**src/rtl/led_bar_meter.sv**
```systemverilog
// LED bar-graph meter: quantises an audio magnitude stream into a bar/dot display
// with fast attack, slow decay, peak-hold marker and a sweep test pattern.
module led_bar_meter #(
    parameter  int N_LEDS      = 18,
    parameter  int LVL_W       = 16,
    parameter  int TICK_DIV    = 270000,
    parameter  int DECAY_TICKS = 4,
    parameter  int HOLD_TICKS  = 50,
    localparam int SEG_W       = $clog2(N_LEDS + 1)
) (
    input  logic              clk_27,
    input  logic              reset_bar,
    input  logic [LVL_W-1:0]  level,
    input  logic              level_valid,
    input  logic [1:0]        mode,
    output logic [N_LEDS-1:0] led,
    output logic [SEG_W-1:0]  peak_seg,
    output logic              tick
);

    localparam int CNT_W  = $clog2(TICK_DIV);
    localparam int DEC_W  = $clog2(DECAY_TICKS + 1);
    localparam int HOLD_W = $clog2(HOLD_TICKS + 2);
    localparam int PROD_W = LVL_W + SEG_W + 1;

    typedef enum logic [1:0] {
        MODE_BAR   = 2'b00,
        MODE_DOT   = 2'b01,
        MODE_PEAK  = 2'b10,
        MODE_SWEEP = 2'b11
    } mode_t;

    mode_t              cur_mode;
    logic [CNT_W-1:0]   tick_cnt;
    logic [SEG_W-1:0]   disp;
    logic [SEG_W-1:0]   peak;
    logic [DEC_W-1:0]   decay_cnt;
    logic [HOLD_W-1:0]  hold_cnt;
    logic [N_LEDS-1:0]  pattern;
    logic               in_sweep;

    logic [PROD_W-1:0]  prod;
    logic [SEG_W-1:0]   seg;
    logic               attack;
    logic               sweep;
    logic [SEG_W-1:0]   disp_nxt;
    logic [SEG_W-1:0]   peak_nxt;
    logic [DEC_W-1:0]   decay_nxt;
    logic [HOLD_W-1:0]  hold_nxt;
    logic [N_LEDS-1:0]  pattern_nxt;
    logic [N_LEDS-1:0]  bar_mask;
    logic [N_LEDS-1:0]  dot_mask;
    logic [N_LEDS-1:0]  peak_mask;
    logic [N_LEDS-1:0]  led_nxt;

    assign cur_mode = mode_t'(mode);
    assign sweep    = (cur_mode == MODE_SWEEP);
    assign tick     = (tick_cnt == CNT_W'(TICK_DIV - 1));
    assign peak_seg = peak;

    // Full-width product keeps all-ones input mapping exactly to N_LEDS.
    assign prod   = PROD_W'(level) * PROD_W'(N_LEDS + 1);
    assign seg    = SEG_W'(prod >> LVL_W);
    assign attack = level_valid && (seg > disp);

    always_comb begin
        disp_nxt  = disp;
        decay_nxt = decay_cnt;
        if (attack) begin
            disp_nxt  = seg;
            decay_nxt = '0;
        end else if (tick && (disp != '0)) begin
            if (decay_cnt == DEC_W'(DECAY_TICKS - 1)) begin
                disp_nxt  = disp - SEG_W'(1);
                decay_nxt = '0;
            end else begin
                decay_nxt = decay_cnt + DEC_W'(1);
            end
        end
    end

    // Capture beats hold countdown; the marker is never allowed below the bar.
    always_comb begin
        peak_nxt = peak;
        hold_nxt = hold_cnt;
        if (level_valid && (seg >= peak)) begin
            peak_nxt = seg;
            hold_nxt = HOLD_W'(HOLD_TICKS);
        end else if (tick) begin
            if (hold_cnt != '0) begin
                hold_nxt = hold_cnt - HOLD_W'(1);
            end else if (peak > disp) begin
                peak_nxt = peak - SEG_W'(1);
            end
        end
        if (disp_nxt > peak_nxt) begin
            peak_nxt = disp_nxt;
        end
    end

    always_comb begin
        pattern_nxt = pattern;
        if (sweep) begin
            if (!in_sweep) begin
                pattern_nxt = N_LEDS'(1);
            end else if (tick) begin
                pattern_nxt = (&pattern) ? N_LEDS'(1) : {pattern[N_LEDS-2:0], 1'b1};
            end
        end
    end

    always_comb begin
        bar_mask  = ~({N_LEDS{1'b1}} << disp);
        dot_mask  = (disp == '0) ? '0 : (N_LEDS'(1) << (disp - SEG_W'(1)));
        peak_mask = (peak == '0) ? '0 : (N_LEDS'(1) << (peak - SEG_W'(1)));
        led_nxt   = '0;
        case (cur_mode)
            MODE_BAR:   led_nxt = bar_mask;
            MODE_DOT:   led_nxt = dot_mask;
            MODE_PEAK:  led_nxt = bar_mask | peak_mask;
            MODE_SWEEP: led_nxt = pattern_nxt;
            default:    led_nxt = '0;
        endcase
    end

    always_ff @(posedge clk_27 or negedge reset_bar) begin
        if (!reset_bar) begin
            tick_cnt  <= '0;
            disp      <= '0;
            peak      <= '0;
            decay_cnt <= '0;
            hold_cnt  <= '0;
            pattern   <= N_LEDS'(1);
            in_sweep  <= 1'b0;
            led       <= '0;
        end else begin
            tick_cnt  <= tick ? '0 : tick_cnt + CNT_W'(1);
            disp      <= disp_nxt;
            peak      <= peak_nxt;
            decay_cnt <= decay_nxt;
            hold_cnt  <= hold_nxt;
            pattern   <= pattern_nxt;
            in_sweep  <= sweep;
            led       <= led_nxt;
        end
    end

endmodule

```
**config.mk**
```make
export PLATFORM = ihp-sg13g2
export DESIGN_NAME = led_bar_meter
export DESIGN_NICKNAME = d
export VERILOG_FILES = /design/src/rtl/led_bar_meter.sv
export SDC_FILE = /design/constraint.sdc
export NUM_CORES = 1
export LEC_CHECK = 0
export BUFFER_PORTS_ARGS = -buffer_cell sg13g2_buf_4
export CAP_MARGIN = 20
export CORE_MARGIN = 20
export CORE_UTILIZATION = 55
export DETAILED_ROUTE_END_ITERATION = 8
export HOLD_SLACK_MARGIN = 0.12
export PLACE_DENSITY_LB_ADDON = 0.3
export SYNTH_ARGS = -nofsm -noshare
export SYNTH_HDL_FRONTEND = slang
export SYNTH_SLANG_ARGS = --single-unit
```
**constraint.sdc**
```tcl
create_clock -name clk_27 -period 3.4 [get_ports clk_27]
set_input_delay 0 -clock clk_27 [delete_from_list [all_inputs] [get_ports clk_27]]
set_output_delay 0 -clock clk_27 [all_outputs]
set_load 0.02 [all_outputs]
```
==> flow_metrics.tcl, run 1 <==
set metrics [dict create \
    outcome "complete, but fails checks" \
    violations "fanout limit" \
    nNetsFinal 846 \
    start_util_pct 56.6 \
    p_sw_share_pct 29.0 \
    skew_ns 0.0190 \
    p_sw_mw 1.04 \
    power_frac_comb_pct 30.8 \
    clock-root-buffer "buf_8" \
    fin_util_pct 62.4 \
    peakVddDrop_mv 3.38 \
    core_um2 18900 \
    cp_slowest_cell "a221oi_1" \
    max_stage_delay_ns 0.30 \
    hp-class "in -> reg" \
    grt_pass1_vias 5522 \
    hpwl_um 16000 \
    n_antenna_cell 0 \
    setup_tns_ns 0 \
    die-area_um2 32300 \
    cp-startpoint "level[4]" \
    final-hold-violation-count 0 \
    clk_latency_ns 0.30 \
    io_buffers 44 \
    route.detailed.drc 0 \
    wl_per_cell_um 25.0 \
    max_freq_mhz 337 \
    tightest_slew_ns 0.457 \
    cts_inserted_buffers 17 \
    worstPathArrival_ns 3.15 \
    io_pins 45 \
    regToRegStartpoint "tick_cnt[10]$_DFF_PN0_" \
    ant_nets 0 \
    max_slew_margin_pct 81.8 \
    firstDrtPassIters 5 \
    wl_um 20700 \
    path_cells "buf_4 > buf_1 > xnor2_1 > a21oi_1 > nor3_1 > nand4_1 > nand3_1 > nand4_1 > a221oi_1 > or4_1 > nand3_1 > a221oi_1 > a22oi_1 > buf_1 > mux2_2 > o21ai_1 > and2_1 > o21ai_1 > and4_1 > mux2_1" \
    gr-total-overflow 0 \
    crit_type "in -> reg" \
    max_cap_violations 0 \
    drive_gt1_share_pct 10.1 \
    die_h_um 180 \
    p_seq_share_pct 41.2 \
    rsz0062_at_grt "no" \
    placed_cells 803 \
    ys_types 40 \
    synth.avg_cell_area_um2 14.2 \
    p_per_area_nw_per_um2 304 \
    finalPower_mw 3.60 \
    syn_nets 775 \
    num_vias 5680 \
    setup_viol 0 \
    fin_hold_ws_ns 0.142 \
    leakage_nw 520 \
    multi_input_area_um2 5910 \
    fin_crit_ns 2.97 \
    period_share_pct 87.4 \
    grt_pass1_wl_um 34200 \
    cts_tree "built" \
    fill_cells 975 \
    vias_per_cell 6.86 \
    ctsResizeCount 0 \
    clkPwrFrac_pct 28.0 \
    clk_pin_slew_ns 0.03 \
    final_cell_mix "nor2_1, dfrbpq_1, inv_1" \
    antenna_found_initial 0 \
    cp.required_ns 3.58 \
    worstHoldStart "level_valid" \
    critPathLaunchType "input port" \
    globalplace.congestion 0.521 \
    grt_usage_pct 9.00 \
    h-tree-depth 4 \
    ys.warnings.count 1 \
    layout_commonest_cell "nor2_1" \
    finalMaxSlewViolations 0 \
    drtIter0Drc 331 \
    critPathMaxFanout 6 \
    synth.cell_area_um2 10700 \
    die_w_um 180 \
    num_rows 36 \
    postSynthCellCount 754 \
    internal_power_mw 2.55 \
    grt_max_degree 17 \
    ys_ff_latch 75 \
    fanout_violations 1 \
    seq_area_um2 3670 \
    ys_seq_area_share_pct 34.3 \
    cts.path.max_buffers 2 \
    clock-sinks 75 \
    synthToLayoutAreaGrowth_pct 10.2 \
    nWellTaps 0 \
    stdcell_count 828 \
    worst_setup_path_end_kind "flop" \
]
stage by stage:
| stage | setup slack, ns | area (µm²) |
|---|---|---|
| 2_1_floorplan | 0.679 | 10700 |
| 3_3_place_gp | 0.313 | 11000 |
| 3_5_place_dp | 0.216 | 11000 |
| 4_1_cts | 0.504 | 11800 |
| 5_1_grt | 0.228 | 11800 |
| 6_report | 0.429 | 11800 |
worst paths after layout:
kind | endpoint | slack [ns] | cells past startpoint
worst max-delay path | peak_seg[3]$_DFF_PN0_ | 0.43 | 20
worst min-delay path | peak_seg[4]$_DFF_PN0_ | 0.14 | 6
worst max register to register | peak_seg[3]$_DFF_PN0_ | 0.87 | 13
worst min register to register | tick_cnt[3]$_DFF_PN0_ | 0.28 | 1
max in group asynchronous | disp[4]$_DFF_PN0_ | 2.23 | 6
min in group asynchronous | tick_cnt[2]$_DFF_PN0_ | 0.28 | 2
cell usage after synthesis, drive strengths merged:
master  number  share of area (%)
nand4       17                1.7
a221oi      25                3.4
dfrbpq      75                 34
or2          8               0.69
and2        20                1.7
buf         54                7.5
a21oi       38                3.2
inv         62                3.2
and4         3               0.42
or3          2               0.25
mux2        14                2.5
o21ai       59                5.0
or4          5               0.68
xnor2       57                7.7
xor2        16                2.2
nand2       62                4.3
nor3        19                1.7
and3         8               0.95
a22oi       58                5.9
nor2b        7               0.59
nand3b       6               0.71
nand3       25                2.1
nor2        77                5.2
nor4        13                1.6
nand2b       9               0.76
a21o        15                1.8
registers in the layout, indices dropped and copies added (netlist names):
register   count
decay_cnt      3
disp           5
hold_cnt       6
in_sweep       1
led           18
pattern       18
peak_seg       5
tick_cnt      19
power groups by stage:
stage          clock (mW)  sequential (mW)  combinational [mW]
5_1_grt              1.06             1.50                1.21
3_5_place_dp            0             1.49                1.08
3_3_place_gp            0             1.49                1.06
2_1_floorplan           0             1.50               0.790
4_1_cts              1.02             1.48                1.09
6_report             1.01             1.48                1.11
layout make-up:
class | count | share of cell area, %
multi-input cells | 563 | 50.0
inverters | 62 | 2.92
clock buffers | 17 | 6.34
repair buffers | 106 | 9.44
clock inverters | 5 | 0.230
flip-flops and latches | 75 | 31.1
cells by family (layout without fill, tap and decap cells):
group / Yosys count / in the layout / share of synthesized area (%)
AOI/OAI and AO/OA: 195 / 195 / 19.2
xor gates and xnor gates: 73 / 73 / 9.88
buffers and inverters: 116 / 190 / 10.7
DFF: 75 / 75 / 34.3
muxes: 14 / 14 / 2.49
and+or+nand+nor: 281 / 281 / 23.5
repair_timing:
action,CTS,global route
hold buffers,3,0
hold endpoints to repair,18,0
setup buffers,0,0
worst max-delay path, delay by kind of cell:
| family | cells | cell delay [ns] |
|---|---|---|
| AOI/OAI and AO/OA | 6 | 0.92 |
| xor gates and xnor gates | 1 | 0.16 |
| muxes | 2 | 0.39 |
| buffers and inverters | 3 | 0.41 |
| and+or+nand+nor | 8 | 1.30 |
metal layers:
layer	track usage, %	vias up	wire length (µm)
Metal3	14.0	243	9140
Metal4	0.0425	5	1200
Metal2	22.9	2594	10400
Metal5	0	-	27
Metal1	-	2838	-
Power figures use the tool's default switching activity.
==> inputs of run 2 (changes only) <==
--- a/config.mk
+++ b/config.mk
@@ -12,6 +12,7 @@
 export DETAILED_ROUTE_END_ITERATION = 8
 export HOLD_SLACK_MARGIN = 0.12
 export PLACE_DENSITY_LB_ADDON = 0.3
+export REMOVE_ABC_BUFFERS = 1
 export SYNTH_ARGS = -nofsm -noshare
 export SYNTH_HDL_FRONTEND = slang
 export SYNTH_SLANG_ARGS = --single-unit
==> run 2 against run 1 <==
  * Clock skew down 0.015 ns
  * The flow still finishes with violations (fanout limit)
  * Global-route usage shrank 0.090 points
  * Hold slack improved by 0.0047 ns
  * Largest power group unchanged
==> flow_metrics.tcl, run 2 (synthesized netlist as in run 1, its figures left out) <==
set metrics [dict create \
    outcome "complete, but fails checks" \
    violations "fanout limit" \
    grt_max_degree 17 \
    cts.path.max_buffers 2 \
    io_pins 45 \
    fanout_violations 1 \
    ant_nets 0 \
    dpl-instance-area_um2 11000 \
    hold_buffers 4 \
    tightest_slew_ns 0.486 \
    internal_power_mw 2.56 \
    finalMaxSlewViolations 0 \
    wl_per_cell_um 25.3 \
    antenna_found_initial 0 \
    start_util_pct 56.6 \
    max_slew_margin_pct 80.6 \
    route.detailed.drc 0 \
    finalWorstSetupSlack_ns 0.435 \
    gr-total-overflow 0 \
    final_cell_mix "nor2_1, dfrbpq_1, inv_1" \
    peakVddDrop_mv 4.02 \
    leakage_nw 520 \
    globalplace.congestion 0.486 \
    dp_slack_ns 0.167 \
    critPathLaunchType "input port" \
    core_um2 18900 \
    p_sw_mw 1.05 \
    die_w_um 180 \
    period_share_pct 87.2 \
    critPathMaxFanout 7 \
    setup_tns_ns 0 \
    skew_ns 0.00420 \
    synthToLayoutAreaGrowth_pct 10.1 \
    io_buffers 44 \
    worst_setup_path_end_kind "flop" \
    h-tree-depth 4 \
    drive_gt1_share_pct 10.4 \
    hp-class "in -> reg" \
    num_rows 36 \
    max_cap_violations 0 \
    p_sw_share_pct 29.1 \
    reg2reg_setup_slack_ns 0.92 \
    postCtsSetupBuffers 0 \
    grt_pass1_wl_um 34100 \
    fin_util_pct 62.3 \
    vias_per_cell 6.88 \
    wl_um 20800 \
    setup_viol 0 \
    clk_latency_ns 0.29 \
    rsz0062_at_grt "no" \
    firstDrtPassIters 5 \
    cp.required_ns 3.57 \
    hpwl_um 15700 \
    largest-register "tick_cnt" \
    worstPathArrival_ns 3.14 \
    crit_type "in -> reg" \
    drtIter0Drc 382 \
    cts_tree "built" \
    power_frac_comb_pct 31.0 \
    top_regs "tick_cnt x19, led x18, pattern x18" \
    die_h_um 180 \
    nWellTaps 0 \
    p_per_area_nw_per_um2 306 \
    layout_commonest_cell "nor2_1" \
    ctsResizeCount 0 \
    n_antenna_cell 0 \
    clk_pin_slew_ns 0.03 \
    num_vias 5676 \
    nNetsFinal 843 \
    grt_usage_pct 8.91 \
    clock-root-buffer "buf_8" \
    clock-sinks 75 \
    max_freq_mhz 337 \
    fin_crit_ns 2.97 \
    clkPwrFrac_pct 27.9 \
    die-area_um2 32300 \
    finish.instance_area_um2 11800 \
    largest_register_ffs 19 \
    final-hold-violation-count 0 \
    grt_pass1_vias 5597 \
    p_seq_share_pct 41.1 \
    cts_inserted_buffers 17 \
]
[run 2: cell count changes in the layout (fill, tap and decap cells not counted), sizes merged]
| cell | delta |
|---|---|
| buf | -4 |
| dlygate4sd3 | +1 |
[run 2: worst paths after layout]
| kind | to | start | depth (start not counted) |
|---|---|---|---|
| max | peak_seg[1]$_DFF_PN0_ | level[12] | 18 |
| min | peak_seg[4]$_DFF_PN0_ | level_valid | 6 |
| max reg2reg | peak_seg[1]$_DFF_PN0_ | disp[0]$_DFF_PN0_ | 17 |
| min reg2reg | tick_cnt[2]$_DFF_PN0_ | tick_cnt[2]$_DFF_PN0_ | 1 |
| max in group asynchronous | disp[2]$_DFF_PN0_ | reset_bar | 6 |
| min in group asynchronous | tick_cnt[3]$_DFF_PN0_ | reset_bar | 2 |
[run 2: cell type report]
cell class / instances / area [µm²]
flip-flops and latches: 75 / 3670
multi-input cells: 563 / 5910
clock buffers: 17 / 749
repair buffers: 103 / 1110
inverters: 62 / 345
clock inverters: 5 / 27.2
fillers: 988 / 7130
[run 2: per-stage QoR]
step	power, mW	hold WS, ns	std cells
after detailed placement	2.58	0.193	799
after floorplan	2.17	0.0970	700
final	3.61	0.146	825
after CTS	3.60	0.136	825
after global routing	3.77	0.177	825
after global placement	2.57	0.193	799
[run 2: routing by layer]
metal	vias up	wire [µm]	part of all wire, %	track usage [%]
Metal1	2835	-	-	-
Metal2	2613	10500	50	22.1
Metal3	221	9290	45	14.3
Metal4	7	1050	5.0	0.113
Metal5	-	52	0.25	0
[run 2: critical path, stage by stage]
cell and delay [ns]:
buf_4 0.08, buf_1 0.12, xor2_1 0.17, xnor2_1 0.22, xnor2_1 0.13, nor4_2 0.19, and4_2 0.23, a22oi_1 0.13
xnor2_1 0.25, a221oi_1 0.24, a221oi_1 0.11, o21ai_1 0.33, nand2_2 0.21, mux2_1 0.19, a221oi_1 0.08, o21ai_1 0.06
and4_1 0.22, mux2_1 0.19
[run 2: power by group through the flow]
| stage | logic, mW | clock network, mW | registers [mW] |
|---|---|---|---|
| final | 1.12 | 1.01 | 1.48 |
| after global routing | 1.22 | 1.06 | 1.50 |
| after CTS | 1.10 | 1.02 | 1.48 |
| after detailed placement | 1.09 | 0 | 1.49 |
| after global placement | 1.08 | 0 | 1.49 |
| after floorplan | 0.627 | 0 | 1.55 |
==> inputs of run 3 (changes only) <==
--- a/config.mk
+++ b/config.mk
@@ -5,10 +5,13 @@
 export SDC_FILE = /design/constraint.sdc
 export NUM_CORES = 1
 export LEC_CHECK = 0
+export ABC_AREA = 0
 export BUFFER_PORTS_ARGS = -buffer_cell sg13g2_buf_4
 export CAP_MARGIN = 20
+export CELL_PAD_IN_SITES_DETAIL_PLACEMENT = 1
+export CELL_PAD_IN_SITES_GLOBAL_PLACEMENT = 2
 export CORE_MARGIN = 20
-export CORE_UTILIZATION = 55
+export CORE_UTILIZATION = 40
 export DETAILED_ROUTE_END_ITERATION = 8
 export HOLD_SLACK_MARGIN = 0.12
 export PLACE_DENSITY_LB_ADDON = 0.3
==> run 3 against run 2 <==
  * The run still ends with fanout limit unresolved
  * Setup slack worse by 0.010 ns
  * Non-clock buffer count up 5
  * Fmax decreased by 0.35%
  * Clock power barely moved
  * Die area increased by 29%
  * First-iteration DRC count shrank 15%
==> flow_metrics.tcl, run 3 (synthesized netlist as in run 1, its figures left out) <==
set metrics [dict create \
    outcome "complete, but fails checks" \
    violations "fanout limit" \
    grt_pass1_vias 5973 \
    hp-class "in -> reg" \
    ant_nets 0 \
    final_cell_mix "nor2_1, dfrbpq_1, inv_1" \
    period_share_pct 87.5 \
    skew_ns 0.00618 \
    die-area_um2 41500 \
    max_slew_margin_pct 79.8 \
    cts.path.max_buffers 2 \
    grt_usage_pct 7.77 \
    route.detailed.drc 0 \
    leakage_nw 868 \
    reg2reg_to "peak_seg[0]$_DFF_PN0_" \
    max_cap_violations 0 \
    multi_input_area_um2 5910 \
    rsz0062_at_grt "no" \
    endpoint "peak_seg[0]$_DFF_PN0_" \
    finalPower_mw 3.64 \
    cp-startpoint "level[10]" \
    wl_um 23700 \
    reg2reg_setup_slack_ns 0.75 \
    cp.required_ns 3.57 \
    gr-total-overflow 0 \
    clock-sinks 75 \
    seq_area_um2 3670 \
    worstPathArrival_ns 3.15 \
    critPathMaxFanout 8 \
    die_w_um 204 \
    core_um2 25900 \
    fanout_violations 1 \
    clock-root-buffer "buf_8" \
    clk_latency_ns 0.29 \
    critPathLaunchType "input port" \
    top_regs "tick_cnt x19, led x18, pattern x18" \
    layout_commonest_cell "nor2_1" \
    num_vias 5618 \
    io_buffers 44 \
    grt_pass1_wl_um 38800 \
    cp_slowest_cell "a221oi_1" \
    fill_cells 1842 \
    drtIter0Drc 325 \
    dp_slack_ns 0.159 \
    n_antenna_cell 0 \
    reg2regPathDepth 17 \
    start_util_pct 41.4 \
    hpwl_um 18900 \
    crit_type "in -> reg" \
    largest-register "tick_cnt" \
    regToRegStartpoint "disp[0]$_DFF_PN0_" \
    globalplace.congestion 0.504 \
    vias_per_cell 6.77 \
    postCtsSetupBuffers 0 \
    antenna_found_initial 0 \
    wl_per_cell_um 28.5 \
    tightest_slew_ns 0.507 \
    h-tree-depth 4 \
    setup_viol 0 \
    max_freq_mhz 336 \
    num_rows 42 \
    die_h_um 204 \
    nNetsFinal 848 \
    finalMaxSlewViolations 0 \
    io_pins 45 \
    drive_gt1_share_pct 10.5 \
    firstDrtPassIters 4 \
    finalWorstSetupSlack_ns 0.425 \
    largest_register_ffs 19 \
    cts_inserted_buffers 17 \
    setup_tns_ns 0 \
    p_per_area_nw_per_um2 308 \
    synthToLayoutAreaGrowth_pct 10.4 \
    cts_tree "built" \
    final-hold-violation-count 0 \
    max_stage_delay_ns 0.30 \
    nWellTaps 0 \
    path_cells "buf_4 > buf_1 > xnor2_1 > xor2_1 > xnor2_1 > nor2_2 > a221oi_1 > o21ai_1 > a221oi_1 > or4_1 > nand3_1 > a221oi_1 > a22oi_1 > mux2_2 > inv_2 > a22oi_1 > and2_1 > o21ai_1 > and4_1 > mux2_1" \
    grt_max_degree 17 \
    critPathMostFrequentCell "a221oi_1" \
    peakVddDrop_mv 6.75 \
    worst_setup_path_end_kind "flop" \
    fin_crit_ns 2.98 \
    clk_pin_slew_ns 0.03 \
]
-- run 3: cell types whose count changed in the layout (fill, tap and decap cells not counted), sizes merged --
| cell | delta |
|---|---|
| dlygate4sd3 | -1 |
| buf | +6 |
-- run 3: how the worst min path moves through the flow --
stage,to,start,slack [ns],depth (start not counted)
2_1_floorplan,decay_cnt[0]$_DFFE_PN0P_,reset_bar,0.1,0
3_3_place_gp,pattern[4]$_DFF_PN0_,reset_bar,0.20,1
3_5_place_dp,pattern[4]$_DFF_PN0_,reset_bar,0.20,1
4_1_cts,peak_seg[4]$_DFF_PN0_,level_valid,0.15,6
5_1_grt,led[13]$_DFF_PN0_,mode[0],0.19,5
6_report,peak_seg[4]$_DFF_PN0_,level_valid,0.16,6
-- run 3: per-layer routing --
layer / vias to the layer above / wire length, µm / global-route usage, %
Metal1: 2838 / - / -
Metal2: 2687 / 13300 / 20.4
Metal3: 91 / 9900 / 11.7
Metal4: 2 / 423 / 0.0318
Metal5: - / 7 / 0
-- run 3: cell type report --
cell class                      instances  share of cell area (%)
Clock buffer                           17                    6.33
Clock inverter                          5                   0.230
Multi-Input combinational cell        563                    49.9
Inverter                               62                    2.91
Timing Repair Buffer                  108                    9.60
Sequential cell                        75                    31.0
-- run 3: power breakdown --
part | internal [mW] | switching (mW) | total, mW
clock network | 0.707 | 0.299 | 1.01
logic | 0.454 | 0.724 | 1.18
registers | 1.40 | 0.0591 | 1.46
-- run 3: critical path: cells and delay by family --
kind	cells	cell delay [ns]
compound gates	7	1.15
xor+xnor	3	0.49
buf+inv	3	0.26
mux	2	0.41
simple gates	5	0.85
-- run 3: timing repair --
action / in CTS / in global routing
hold endpoints to repair: 10 / 0
gates resized for setup: 0 / 0
hold buffers: 3 / 0
-- run 3: through the flow --
step | instances | hold slack, ns | area [µm²] | utilization, %
4_1_cts | 830 | 0.149 | 11800 | 45.7
3_5_place_dp | 805 | 0.203 | 11000 | 42.5
3_3_place_gp | 805 | 0.202 | 11000 | 42.5
2_1_floorplan | 700 | 0.0970 | 9920 | -
6_report | 830 | 0.161 | 11800 | 45.7
5_1_grt | 830 | 0.187 | 11800 | 45.7
